### config.mk
export PLATFORM = ihp-sg13g2
export DESIGN_NAME = islem_sirali
export DESIGN_NICKNAME = d
export VERILOG_FILES = /design/src/rtl/islem_sirali_pkg.sv /design/src/rtl/islem_sirali_yazmac_dosyasi.sv /design/src/rtl/islem_sirali.sv
export SDC_FILE = /design/constraint.sdc
export NUM_CORES = 1
export LEC_CHECK = 0
export BUFFER_PORTS_ARGS = -buffer_cell sg13g2_buf_1
export CORE_ASPECT_RATIO = 0.7
export CORE_UTILIZATION = 25
export DETAILED_ROUTE_END_ITERATION = 12
export PLACE_DENSITY_LB_ADDON = 0.2
export SYNTH_ARGS = -nofsm -noshare
export SYNTH_HDL_FRONTEND = slang
export SYNTH_SLANG_ARGS = --single-unit
export TNS_END_PERCENT = 20
### constraint.sdc
create_clock -name clk -period 1.7 [get_ports clk]
set_clock_uncertainty 0.1 [all_clocks]
set_input_delay 0.17 -clock clk [delete_from_list [all_inputs] [get_ports clk]]
set_output_delay 0.17 -clock clk [all_outputs]
set_load 0.02 [all_outputs]
### src/rtl/islem_sirali_pkg.sv
// Shared constants for the operand sequencer: ALU op codes, FSM state
// encoding and the default data width.
package islem_sirali_pkg;

  localparam int VERI_W_DEF = 8;

  localparam logic [2:0] TOPLA       = 3'b000;
  localparam logic [2:0] CIKAR       = 3'b001;
  localparam logic [2:0] ARTIR       = 3'b010;
  localparam logic [2:0] KARE        = 3'b011;
  localparam logic [2:0] KARSILASTIR = 3'b100;

  localparam logic [1:0] BOSTA = 2'd0;
  localparam logic [1:0] OKU   = 2'd1;
  localparam logic [1:0] YAZ   = 2'd2;

  // Legal ALU op codes are 000..100; 101..111 are flagged as illegal.
  function automatic logic gecerli_islem(input logic [2:0] islem);
    return islem <= KARSILASTIR;
  endfunction

endpackage

### src/rtl/islem_sirali_yazmac_dosyasi.sv
// REG_SAYISI x VERI_W register file: one synchronous write port, two read
// ports sampled by the sequencer on accept, and a combinational debug port.
module islem_sirali_yazmac_dosyasi #(
  parameter int VERI_W     = 8,
  parameter int REG_SAYISI = 4,
  parameter int ADR_W      = 2
) (
  input  logic              clk,
  input  logic              rst,
  input  logic              yaz_en_in,
  input  logic [ADR_W-1:0]  yaz_adr_in,
  input  logic [VERI_W-1:0] yaz_veri_in,
  input  logic [ADR_W-1:0]  oku1_adr_in,
  output logic [VERI_W-1:0] oku1_veri_out,
  input  logic [ADR_W-1:0]  oku2_adr_in,
  output logic [VERI_W-1:0] oku2_veri_out,
  input  logic [ADR_W-1:0]  dbg_adr_in,
  output logic [VERI_W-1:0] dbg_veri_out
);

  logic [VERI_W-1:0] yazmac_q [REG_SAYISI];
  logic [VERI_W-1:0] yazmac_d [REG_SAYISI];

  always_comb begin
    yazmac_d = yazmac_q;
    if (yaz_en_in) yazmac_d[yaz_adr_in] = yaz_veri_in;
  end

  always_ff @(posedge clk) begin
    if (rst) begin
      for (int i = 0; i < REG_SAYISI; i++) yazmac_q[i] <= '0;
    end else begin
      yazmac_q <= yazmac_d;
    end
  end

  assign oku1_veri_out = yazmac_q[oku1_adr_in];
  assign oku2_veri_out = yazmac_q[oku2_adr_in];
  assign dbg_veri_out  = yazmac_q[dbg_adr_in];

endmodule

### src/rtl/islem_sirali.sv
// Operand sequencer: accepts one instruction per 3 cycles, presents registered
// operands to the ALU, and writes the ALU result back to the destination.
module islem_sirali
  import islem_sirali_pkg::*;
#(
  parameter int VERI_W     = VERI_W_DEF,
  parameter int REG_SAYISI = 4,
  parameter int ADR_W      = 2
) (
  input  logic              clk,
  input  logic              rst,
  input  logic              komut_gecerli_in,
  output logic              komut_hazir_out,
  input  logic [2:0]        komut_islem_in,
  input  logic [ADR_W-1:0]  komut_hedef_in,
  input  logic [ADR_W-1:0]  komut_k1_in,
  input  logic [ADR_W-1:0]  komut_k2_in,
  input  logic              yukle_in,
  input  logic [ADR_W-1:0]  yukle_adr_in,
  input  logic [VERI_W-1:0] yukle_veri_in,
  output logic [2:0]        alu_islem_out,
  output logic [VERI_W-1:0] alu_s1_out,
  output logic [VERI_W-1:0] alu_s2_out,
  input  logic [VERI_W-1:0] alu_s_in,
  output logic              bitti_out,
  output logic              hata_out,
  input  logic [ADR_W-1:0]  okuma_adr_in,
  output logic [VERI_W-1:0] okuma_veri_out
);

  // Handshake: an instruction transfers at a rising edge where
  // komut_gecerli_in && komut_hazir_out; a load strobe in BOSTA wins and
  // holds ready low for that cycle.

  logic [1:0]        durum_q, durum_d;
  logic [2:0]        alu_islem_q, alu_islem_d;
  logic [VERI_W-1:0] alu_s1_q, alu_s1_d;
  logic [VERI_W-1:0] alu_s2_q, alu_s2_d;
  logic [ADR_W-1:0]  hedef_q, hedef_d;
  logic              bitti_q, bitti_d;
  logic              hata_q, hata_d;

  logic              yaz_en;
  logic [ADR_W-1:0]  yaz_adr;
  logic [VERI_W-1:0] yaz_veri;
  logic [VERI_W-1:0] oku1_veri, oku2_veri;

  islem_sirali_yazmac_dosyasi #(
    .VERI_W    (VERI_W),
    .REG_SAYISI(REG_SAYISI),
    .ADR_W     (ADR_W)
  ) u_yazmac (
    .clk          (clk),
    .rst          (rst),
    .yaz_en_in    (yaz_en),
    .yaz_adr_in   (yaz_adr),
    .yaz_veri_in  (yaz_veri),
    .oku1_adr_in  (komut_k1_in),
    .oku1_veri_out(oku1_veri),
    .oku2_adr_in  (komut_k2_in),
    .oku2_veri_out(oku2_veri),
    .dbg_adr_in   (okuma_adr_in),
    .dbg_veri_out (okuma_veri_out)
  );

  assign komut_hazir_out = (durum_q == BOSTA) && !yukle_in;

  always_comb begin
    durum_d     = durum_q;
    alu_islem_d = alu_islem_q;
    alu_s1_d    = alu_s1_q;
    alu_s2_d    = alu_s2_q;
    hedef_d     = hedef_q;
    bitti_d     = 1'b0;
    hata_d      = 1'b0;
    yaz_en      = 1'b0;
    yaz_adr     = yukle_adr_in;
    yaz_veri    = yukle_veri_in;
    case (durum_q)
      BOSTA: begin
        if (yukle_in) begin
          yaz_en = 1'b1;
        end else if (komut_gecerli_in) begin
          alu_islem_d = komut_islem_in;
          alu_s1_d    = oku1_veri;
          alu_s2_d    = oku2_veri;
          hedef_d     = komut_hedef_in;
          durum_d     = OKU;
        end
      end
      OKU: durum_d = YAZ;
      YAZ: begin
        // alu_islem_q still holds the accepted op; it only changes on accept.
        bitti_d = 1'b1;
        if (gecerli_islem(alu_islem_q)) begin
          yaz_en   = 1'b1;
          yaz_adr  = hedef_q;
          yaz_veri = alu_s_in;
        end else begin
          hata_d = 1'b1;
        end
        durum_d = BOSTA;
      end
      default: durum_d = BOSTA;
    endcase
  end

  always_ff @(posedge clk) begin
    if (rst) begin
      durum_q     <= BOSTA;
      alu_islem_q <= '0;
      alu_s1_q    <= '0;
      alu_s2_q    <= '0;
      hedef_q     <= '0;
      bitti_q     <= 1'b0;
      hata_q      <= 1'b0;
    end else begin
      durum_q     <= durum_d;
      alu_islem_q <= alu_islem_d;
      alu_s1_q    <= alu_s1_d;
      alu_s2_q    <= alu_s2_d;
      hedef_q     <= hedef_d;
      bitti_q     <= bitti_d;
      hata_q      <= hata_d;
    end
  end

  assign alu_islem_out = alu_islem_q;
  assign alu_s1_out    = alu_s1_q;
  assign alu_s2_out    = alu_s2_q;
  assign bitti_out     = bitti_q;
  assign hata_out      = hata_q;

endmodule

==> metrics.md, run 1 <==
| Metric | Value |
|---|---|
| DIE HEIGHT | between 150 and 200 um |
| CTS tree | done |
| Total track usage | under 10% |
| Vias in the first global route | about 2,700 |
| Placed cell area | between 6000 and 7000 um2 |
| Startpoint type of the worst setup path | register |
| Synth cell types | 20 |
| Fin Hold WS | about 0.093 ns |
| Max_cap viols | 0 |
| CP max FO | 8 |
| Worst Tran Pin Value | about 0.4 ns |
| PD cells | around 570 nW/um2 |
| Status | complete, but fails checks |
| Worst-Skew Late Latency | 0.29 ns |
| Post-synth top cells | dfrbpq_1, nand2_1, nor2_1 |
| CTS Buffer Depth | 2 |
| H-tree depth | 4 |
| Simple-gate portion of the synthesized area | around 14% |
| Synth Cell Area | roughly 5500 um2 |
| Setup bufs post-CTS | 0 |
| Drt first pass iters | 4 |
| CP endpoint kind | register |
| Most common cell in the synthesized netlist | dfrbpq_1 |
| Post-DR wirelength/cell | roughly 32 um |
| Setup ws final | 0.197 ns |
| Leak pwr | a little over 900 nW |
| RePlAce Congestion | around 0.52 |
| Fraction of synthesized area in multiplexers | around 17% |
| Fin crit share | roughly nine tenths |
| Final slew viol count | 0 |
| Remaining Overflow, GRT | 0 |
| Ys flop type | dfrbpq_1 |
| Initial DRC count | between 100 and 150 |
| Resized Gates After CTS | 0 |
| Largest family of logic cells by synthesized area | multiplexers |
| Yosys top cell by area | dfrbpq_1 |
| Die X | 213 um |
| Compound-gate portion of the synthesized area | 15.7% |
| Top cell type's share of synthesized area | roughly half |
| Initial core utilization | 25.8% |
| Xor and xnor area share after synthesis | 0% |
| Pin count of the biggest net entering global routing | 17 |
| Area growth from synthesis to layout | 30.9% |
| Min Tclk post-route | 1.50 ns |
| Top post-synthesis cells by area | dfrbpq_1, mux4_1, a21o_1 |
| Initial antenna violation count | 0 |
| Crit Path Category | reg2reg |
| Tap cell count | 0 |
| Final setup viols | 0 |
| Die Area | 33,900 um2 |
| Relative slew slack | a little over four fifths |
| Yosys Warn Count | 1 |
| Inserted Clock Buffers | 17 |
| WP data required | between 1.5 and 2 ns |
| Proportion of layout cells with a drive suffix above 1 | under 10% |
| Worst R2R Path Depth | 6 |
| Fillers | 1,406 |
| Failing checks | fanout limit |
| Fmax | around 670 MHz |
| Seq/Total Area, Yosys | between 50% and 60% |
| Row cnt | 32 |
| Design area | a little over 7000 um2 |
| Drc violations | 0 |
| Post-route ant nets | 0 |
| Clock Tree Root | buf_8 |
| # clock sinks | between 50 and 60 |
| Final Net Count | 450 |
| DRT Wirelength | roughly 14,000 um |
| Core area | around 21,000 um2 |
| Global-route wire length before repair | 20,000 um |
| Hold path depth | 4 |
| Post-synthesis register bit count | 57 |
| Vias | approximately 2,400 |
| Post-Synthesis Cells | 275 |
| Hpwl dp | about 10,000 um |
| Mean Syn Cell Area | 20.1 um2 |
| Cts hold-fix bufs | 5 |
| Final Hold Vio Count | 0 |
| Worst VDD drop | 0.00420 V |
| DR vias/cell | roughly 5.7 |
| Worst Hold Class | in2reg |
| RSZ-0062 raised after global routing | false |
| Top Ports | 63 |
| Port Buffers | 62 |
| Setup WS pre-CTS | 0.193 ns |
| Total negative slack | 0 ns |
| Critical path arrival | approximately 1.6 ns |
| Diodes inserted | 0 |
| Clock transition at the registers of the reported paths | 0.03 ns |
| Max-fanout violation count | 1 |
## state kept, by name, summed over array words and instances (netlist names)
register,cells
hata_out,1
alu_islem_out,3
hedef_q,2
u_yazmac.yazmac_q,32
bitti_out,1
alu_s1_out,8
alu_s2_out,8
durum_q,2
## area by class of cell
class                      instances  area [um2]  share of cell area, %
inverter                           3        16.3                  0.226
tie                               57         414                   5.72
multi-input combinational        197        2560                   35.4
clock inverter                     7        38.1                  0.527
sequential                        57        2790                   38.6
clock buffer                      17         749                   10.4
timing repair buffer              84         662                   9.16
## power by group
| group | total (mW) | internal, mW | switching, mW |
|---|---|---|---|
| clock network | 1.97 | 1.42 | 0.554 |
| logic | 0.271 | 0.126 | 0.144 |
| registers | 1.89 | 1.87 | 0.0227 |
| total | 4.13 | 3.41 | 0.721 |
## logic make-up (layout without fill, tap and decap cells)
family / Yosys count / count (layout)
compound gates: 75 / 75
flops: 57 / 57
simple gates: 98 / 98
other cells: 1 / 57
buf+inv: 20 / 111
mux: 24 / 24
## critical path: stages (launching register included)
cell,delay [ns]
dfrbpq_1,0.18
o21ai_1,0.18
nand3_1,0.26
buf_1,0.18
a21o_1,0.14
a21oi_2,0.19
a21o_1,0.16
## final timing paths
| kind | from | endpoint | slack, ns |
|---|---|---|---|
| worst min-delay path | komut_gecerli_in | durum_q[0]$_SDFFE_PP0P_ | 0.09 |
| worst min register to register | durum_q[0]$_SDFFE_PP0P_ | bitti_out$_SDFF_PP0_ | 0.19 |
| worst max register to register | alu_islem_out[0]$_SDFFE_PP0P_ | u_yazmac.yazmac_q[30]$_SDFFE_PP0P_ | 0.20 |
| worst max-delay path | alu_islem_out[0]$_SDFFE_PP0P_ | u_yazmac.yazmac_q[30]$_SDFFE_PP0P_ | 0.20 |
## layout by cell type (no fill, tap or decap)
cell type / netlist / final
buf_1: 14 / 75
dfrbpq_1: 57 / 57
tiehi: 1 / 57
nand2_1: 43 / 43
nor2_1: 37 / 37
a21o_1: 36 / 36
mux4_1: 24 / 24
a21oi_1: 21 / 21
buf_16: 0 / 16
inv_1: 3 / 10
a21oi_2: 8 / 8
a22oi_1: 8 / 8
and4_1: 6 / 6
nor2b_1: 5 / 5
dlygate4sd3_1: 0 / 5
buf_2: 1 / 4
nor3_1: 3 / 3
and2_1: 3 / 3
o21ai_1: 2 / 2
nand3_1: 1 / 1
buf_8: 1 / 1
## per-stage QoR
step | util, % | power (mW) | std cells
6_report | 33.8 | 4.13 | 422
3_3_place_gp | 29.7 | 2.17 | 393
4_1_cts | 33.8 | 4.16 | 422
5_1_grt | 33.8 | 4.26 | 422
2_1_floorplan | - | 2.08 | 331
3_5_place_dp | 29.7 | 2.17 | 393
## routing by layer
layer	wire (um)	GRT usage, %	vias to the layer above
Metal5	0	0	-
Metal4	42	0	0
Metal3	7720	11.3	14
Metal2	5810	10.8	1097
Metal1	-	-	1301
Power figures use the tool's default switching activity.
==> inputs of run 2 (changes only) <==
--- a/config.mk
+++ b/config.mk
@@ -7,7 +7,7 @@
 export LEC_CHECK = 0
 export BUFFER_PORTS_ARGS = -buffer_cell sg13g2_buf_1
 export CORE_ASPECT_RATIO = 0.7
-export CORE_UTILIZATION = 25
+export CORE_UTILIZATION = 56
 export DETAILED_ROUTE_END_ITERATION = 12
 export PLACE_DENSITY_LB_ADDON = 0.2
 export SYNTH_ARGS = -nofsm -noshare
==> run 2 against run 1 <==
Effect of this change: the flow still finishes with violations (fanout limit); via count is 0.21% higher; utilization is 39 points higher; power is 21% lower; global-route usage up 2.9 points.
==> metrics.md, run 2 (same netlist as run 1, synthesis figures left out) <==
| Metric | Value |
|---|---|
| Worst setup startpoint | alu_islem_out[1]$_SDFFE_PP0P_ |
| Crit Path Category | reg2reg |
| Global-route wire length before repair | 16,800 um (-16%) |
| CP max FO | 8 (unchanged) |
| Leak pwr | 199 nW (-78%) |
| Largest Register | u_yazmac.yazmac_q |
| Initial antenna violation count | 0 (unchanged) |
| Final slew viol count | 0 (unchanged) |
| Start of the worst register-to-register path | alu_islem_out[1]$_SDFFE_PP0P_ |
| Resized Gates After CTS | 0 (unchanged) |
| Final Hold Vio Count | 0 (unchanged) |
| CP endpoint kind | register |
| Remaining Overflow, GRT | 0 (unchanged) |
| # clock sinks | 57 (unchanged) |
| GRT Metal2 Usage | 20.3% (+9.5 points) |
| Metal3 Track Usage GR | 14.3% (+3.0 points) |
| Clk network pwr share | 34.4% (-13 points) |
| Setup WS pre-CTS | 0.245 ns (+0.0520 ns) |
| Comb pwr share | 7.8% (+1.3 points) |
| Metal4 layer usage reported by global route | 0% (unchanged) |
| Pin count of the biggest net entering global routing | 17 (unchanged) |
| Setup ws final | 0.211 ns (+0.0141 ns) |
| Hold wc startpoint | komut_gecerli_in |
| Min Tclk post-route | 1.49 ns (-0.0141 ns) |
| Port Buffers | 62 (unchanged) |
| Int Pwr | 2.71 mW (-21%) |
| Worst Hold Class | in2reg |
| H-tree depth | 4 (unchanged) |
| CTS Buffer Depth | 2 (unchanged) |
| Clock transition at the registers of the reported paths | 0.03 ns (about the same) |
| Net Sw Frac | 17.2% (-0.25 points) |
| Post-route ant nets | 0 (unchanged) |
| DR vias/cell | 5.78 (+1.2%) |
| WP data required | 1.81 ns (+0.04 ns) |
| Final setup viols | 0 (unchanged) |
| Diodes inserted | 0 (unchanged) |
| Most frequent cells in the layout | buf_1, dfrbpq_1, tiehi, nand2_1, nor2_1 |
| Metal4 WL | 228 um (+440%) |
| Vias | 2,417 (+0.21%) |
| DIE HEIGHT | 118 um (-26%) |
| Wire length on Metal3 | 5090 um (-34%) |
| Critical path arrival | 1.60 ns (+0.02 ns) |
| Die X | 154 um (-28%) |
| Fin crit share | 87.6% (-0.83 points) |
| Drt first pass iters | 4 (unchanged) |
| Area of the multi-input gates | 2560 um2 (unchanged) |
| DRT Wirelength | 10,900 um (-19%) |
| RSZ-0062 raised after global routing | false |
| Tap cell count | 0 (unchanged) |
| Max reg flops | 32 (unchanged) |
| Placed cell area | 6330 um2 (-0.57%) |
| Total track usage | 8.49% (+2.9 points) |
| Hpwl dp | 8240 um (-18%) |
| Worst VDD drop | 0.00728 V (+73%) |
| Design area | 6840 um2 (-5.4%) |
| Metal2 wire length | 5590 um (-3.7%) |
| Top Ports | 63 (unchanged) |
| Core area | 9370 um2 (-56%) |
| Total net switching power | 0.562 mW (-22%) |
| Status | complete, but fails checks |
| Initial core utilization | 58.9% (+33 points) |
| Leading cell type in the layout, fill and taps excluded | buf_1 |
| Max_cap viols | 0 (unchanged) |
| Seq pwr share | 57.7% (+12 points) |
| Die Area | 18,200 um2 (-46%) |
| Row cnt | 21 (-34%) |
| Drc violations | 0 (unchanged) |
| PD cells | 479 nW/um2 (-16%) |
| Failing checks | fanout limit |
| Total negative slack | 0 ns (unchanged) |
| Post-DR wirelength/cell | 26.1 um (-19%) |
| Worst-Skew Late Latency | 0.33 ns (+0.04 ns) |
| Layer with the highest usage | Metal2 |
| CTS tree | done |
| Initial DRC count | 109 (-4.4%) |
| Startpoint type of the worst setup path | register |
| RePlAce Congestion | 0.498 (-3.5%) |
| Seq. cell area | 2790 um2 (unchanged) |
| Final Net Count | 446 (-0.89%) |
| Clock Tree Root | buf_4 |
| Inserted Clock Buffers | 17 (unchanged) |
| Relative slew slack | 83.4% (-0.67 points) |
| Fillers | 404 (-71%) |
| Max-fanout violation count | 1 (unchanged) |
| Proportion of layout cells with a drive suffix above 1 | 5.98% (-0.89 points) |
| Vias in the first global route | 2,538 (-6.5%) |
| Area growth from synthesis to layout | 23.8% |
| Fmax | 672 MHz (+0.95%) |
| Worst Tran Pin Value | 0.416 ns (+0.0168 ns) |
run 2: changes by cell type in the layout (fill, tap and decap cells not counted), sizes merged:
cell	previous run	this run
buf	96	92
run 2: metrics by stage:
| step | cells | util [%] | power (mW) | hold WS [ns] |
|---|---|---|---|---|
| detailed placement | 389 | 67.5 | 2.15 | 0.191 |
| global route | 418 | 73.0 | 3.38 | 0.0461 |
| floorplan | 331 | - | 2.08 | 0.155 |
| finish | 418 | 73.0 | 3.27 | 0.0372 |
| global placement | 389 | 67.5 | 2.15 | 0.184 |
| CTS | 418 | 73.0 | 3.28 | 0.0307 |
run 2: timing repair:
| item | CTS | global route |
|---|---|---|
| hold buffers | 5 | 0 |
| hold endpoints to repair | 5 | 0 |
| setup buffers | 0 | 0 |
run 2: final timing paths:
check             slack (ns)  cells after the start                            endpoint
setup / recovery        0.21                      5  u_yazmac.yazmac_q[10]$_SDFFE_PP0P_
hold / removal          0.04                      3             durum_q[0]$_SDFFE_PP0P_
setup reg to reg        0.21                      5  u_yazmac.yazmac_q[10]$_SDFFE_PP0P_
hold reg to reg         0.20                      2          alu_s1_out[7]$_SDFFE_PP0P_
run 2: final cells by class:
cell class	count	area share (%)
Timing Repair Buffer	80	9.15
Multi-Input combinational cell	197	37.4
Inverter	3	0.239
Clock inverter	7	0.557
Clock buffer	17	5.73
Tie cell	57	6.05
Sequential cell	57	40.8
run 2: layer usage:
metal   vias to the layer above  share of wire, %
Metal1                     1286                 -
Metal2                     1088                51
Metal3                       41                47
Metal4                        2               2.1
Metal5                        -              0.16
run 2: worst max-delay path, stage by stage (launching register included):
cell	delay [ns]
dfrbpq_1	0.19
o21ai_1	0.16
nand3_1	0.33
a21o_1	0.19
a21oi_2	0.23
a21o_1	0.17
run 2: power by group through the flow:
stage,sequential [mW],combinational (mW),clock [mW]
5_1_grt,1.89,0.277,1.22
4_1_cts,1.89,0.254,1.14
2_1_floorplan,1.90,0.181,0
6_report,1.89,0.257,1.13
3_5_place_dp,1.91,0.247,0
3_3_place_gp,1.91,0.244,0
==> inputs of run 3 (changes only) <==
--- a/config.mk
+++ b/config.mk
@@ -7,7 +7,8 @@
 export LEC_CHECK = 0
 export BUFFER_PORTS_ARGS = -buffer_cell sg13g2_buf_1
 export CORE_ASPECT_RATIO = 0.7
-export CORE_UTILIZATION = 56
+export CORE_UTILIZATION = 57
+export CTS_BUF_LIST = sg13g2_buf_2
 export DETAILED_ROUTE_END_ITERATION = 12
 export PLACE_DENSITY_LB_ADDON = 0.2
 export SYNTH_ARGS = -nofsm -noshare
==> run 3 against run 2 <==
Effect of this change: power down 18%; die area down 1.3%; global-route usage up 0.33 points; maximum frequency down 0.66%; sequential cell count unchanged; sequential power about the same; hold slack worse by 0.0017 ns; the flow still finishes with violations (fanout limit); combinational power about the same; critical path type unchanged.
==> metrics.md, run 3 (same netlist as run 1, synthesis figures left out) <==
| Metric | Value |
|---|---|
| Die X | 153 um (-0.68%) |
| Clock Tree Root | buf_2 |
| Hold wc startpoint | komut_gecerli_in |
| Clock transition at the registers of the reported paths | 0.06 ns (+0.03 ns) |
| Max reg flops | 32 (unchanged) |
| Worst Path Buf+Inv | 1 (+1) |
| Inserted Clock Buffers | 17 (unchanged) |
| Top Ports | 63 (unchanged) |
| Crit-path max cell delay | 0.27 ns (-0.06 ns) |
| Worst-Skew Late Latency | 0.31 ns (-0.02 ns) |
| Vias | 2,422 (+0.21%) |
| Vias in the first global route | 2,599 (+2.4%) |
| Metal4 WL | 267 um (+17%) |
| Failing checks | fanout limit |
| Largest Register | u_yazmac.yazmac_q |
| Critical path arrival | 1.59 ns (about the same) |
| Post-route ant nets | 0 (unchanged) |
| DR vias/cell | 5.78 (about the same) |
| PD cells | 404 nW/um2 (-16%) |
| H-tree depth | 4 (unchanged) |
| Worst VDD drop | 0.00463 V (-37%) |
| Min Tclk post-route | 1.50 ns (+0.00989 ns) |
| Relative slew slack | 82.5% (-0.93 points) |
| Fmax | 667 MHz (-0.66%) |
| Diodes inserted | 0 (unchanged) |
| Tap cell count | 0 (unchanged) |
| Most frequent cells in the layout | buf_1, dfrbpq_1, tiehi, nand2_1, nor2_1 |
| Leak pwr | 193 nW (-3.1%) |
| Fin cells | 419 (+0.24%) |
| Worst reg2reg endpoint | u_yazmac.yazmac_q[10]$_SDFFE_PP0P_ |
| Area growth from synthesis to layout | 19.6% |
| Fillers | 442 (+9.4%) |
| RePlAce Congestion | 0.515 (+3.5%) |
| Start of the worst register-to-register path | alu_islem_out[1]$_SDFFE_PP0P_ |
| Hpwl dp | 8260 um (+0.27%) |
| Worst reg2reg setup slack | 0.20 ns (about the same) |
| Drt first pass iters | 4 (unchanged) |
| Initial DRC count | 100 (-8.3%) |
| Final setup viols | 0 (unchanged) |
| Slowest CP cell | a21oi_2 |
| Inst Count DP | 390 (+0.26%) |
| Hold endpoint | durum_q[0]$_SDFFE_PP0P_ |
| Status | complete, but fails checks |
| Final Hold Vio Count | 0 (unchanged) |
| Worst Tran Pin Value | 0.440 ns (+0.0232 ns) |
| Proportion of layout cells with a drive suffix above 1 | 5.97% (-0.014 points) |
| Setup bufs post-CTS | 0 (unchanged) |
| Initial core utilization | 59.4% (+0.48 points) |
| Die Area | 17,900 um2 (-1.3%) |
| # clock sinks | 57 (unchanged) |
| RSZ-0062 raised after global routing | false |
| Max-fanout violation count | 1 (unchanged) |
| Global-route wire length before repair | 17,400 um (+3.3%) |
| Drc violations | 0 (unchanged) |
| Startpoint type of the worst setup path | register |
| Crit Path Category | reg2reg |
| Final Net Count | 447 (+0.22%) |
| CTS Buffer Depth | 2 (unchanged) |
| CP endpoint kind | register |
| Worst Hold Class | in2reg |
| Total Power Consumption | 2.67 mW (-18%) |
| Core area | 9300 um2 (-0.81%) |
| Remaining Overflow, GRT | 0 (unchanged) |
| Worst R2R Path Depth | 6 (+1) |
| DRT Wirelength | 11,100 um (+1.2%) |
| Hold path depth | 3 (unchanged) |
| Metal2 wire length | 5570 um (-0.39%) |
| CTS tree | done |
| Total negative slack | 0 ns (unchanged) |
| Wire length on Metal3 | 5220 um (+2.5%) |
| Post-DR wirelength/cell | 26.4 um (+0.92%) |
| Leading cell type in the layout, fill and taps excluded | buf_1 |
| Total track usage | 8.82% (+0.33 points) |
| Initial antenna violation count | 0 (unchanged) |
| Dominant delay contributor by cell family on the critical path | compound AO/OA/AOI/OAI gates |
| Cts hold-fix bufs | 5 (unchanged) |
| Pin count of the biggest net entering global routing | 17 (unchanged) |
| Critical-path cell list | o21ai_1 -> buf_1 -> nor2_1 -> nor2_1 -> a21oi_2 -> a21o_1 |
| Port Buffers | 62 (unchanged) |
| Final slew viol count | 0 (unchanged) |
| DIE HEIGHT | 117 um (-0.62%) |
| Fin crit share | 88.2% (+0.58 points) |
| Row cnt | 21 (unchanged) |
| Worst setup startpoint | alu_islem_out[1]$_SDFFE_PP0P_ |
| Resized Gates After CTS | 0 (unchanged) |
| CP max FO | 8 (unchanged) |
| WP data required | 1.80 ns (about the same) |
| CP dominant cell by count | nor2_1 |
| Max_cap viols | 0 (unchanged) |
## run 3: power by group
| group | internal (mW) | switching (mW) |
|---|---|---|
| logic | 0.125 | 0.136 |
| clock network | 0.206 | 0.324 |
| registers | 1.86 | 0.0221 |
## run 3: layer usage
layer   track usage [%]  part of all wire [%]
Metal5                0                0.0090
Metal2             21.6                    50
Metal4                0                   2.4
Metal3             14.6                    47
## run 3: worst max path at each step
stage                                         endpoint  slack, ns  depth (start not counted)
global route        u_yazmac.yazmac_q[23]$_SDFFE_PP0P_       0.06                          6
detailed placement  u_yazmac.yazmac_q[15]$_SDFFE_PP0P_       0.24                          6
CTS                 u_yazmac.yazmac_q[23]$_SDFFE_PP0P_       0.21                          6
floorplan                alu_islem_out[0]$_SDFFE_PP0P_       0.43                          6
global placement    u_yazmac.yazmac_q[29]$_SDFFE_PP0P_       0.29                          6
finish              u_yazmac.yazmac_q[10]$_SDFFE_PP0P_       0.20                          6
## run 3: layout make-up
cell class / count / area [um2] / area share, %
multi-input cells: 197 / 2560 / 38.7
clock buffers: 17 / 154 / 2.33
flip-flops and latches: 57 / 2790 / 42.3
clock inverters: 7 / 38.1 / 0.577
tie cells: 57 / 414 / 6.26
repair buffers: 81 / 633 / 9.58
inverters: 3 / 16.3 / 0.247
## run 3: stage by stage
stage | hold WS [ns] | area [um2] | setup slack (ns) | utilization, %
floorplan | 0.155 | 5930 | 0.429 | -
global placement | 0.170 | 6330 | 0.292 | 68.1
detailed placement | 0.168 | 6330 | 0.237 | 68.1
CTS | 0.0228 | 6610 | 0.211 | 71.1
global route | 0.00890 | 6610 | 0.0614 | 71.1
finish | 0.0355 | 6610 | 0.201 | 71.1
## run 3: worst reg2reg max path, stage by stage, from the launching register on
cell and delay [ns]:
dfrbpq_1 0.20, o21ai_1 0.18, buf_1 0.18, nor2_1 0.06
nor2_1 0.22, a21oi_2 0.27, a21o_1 0.17
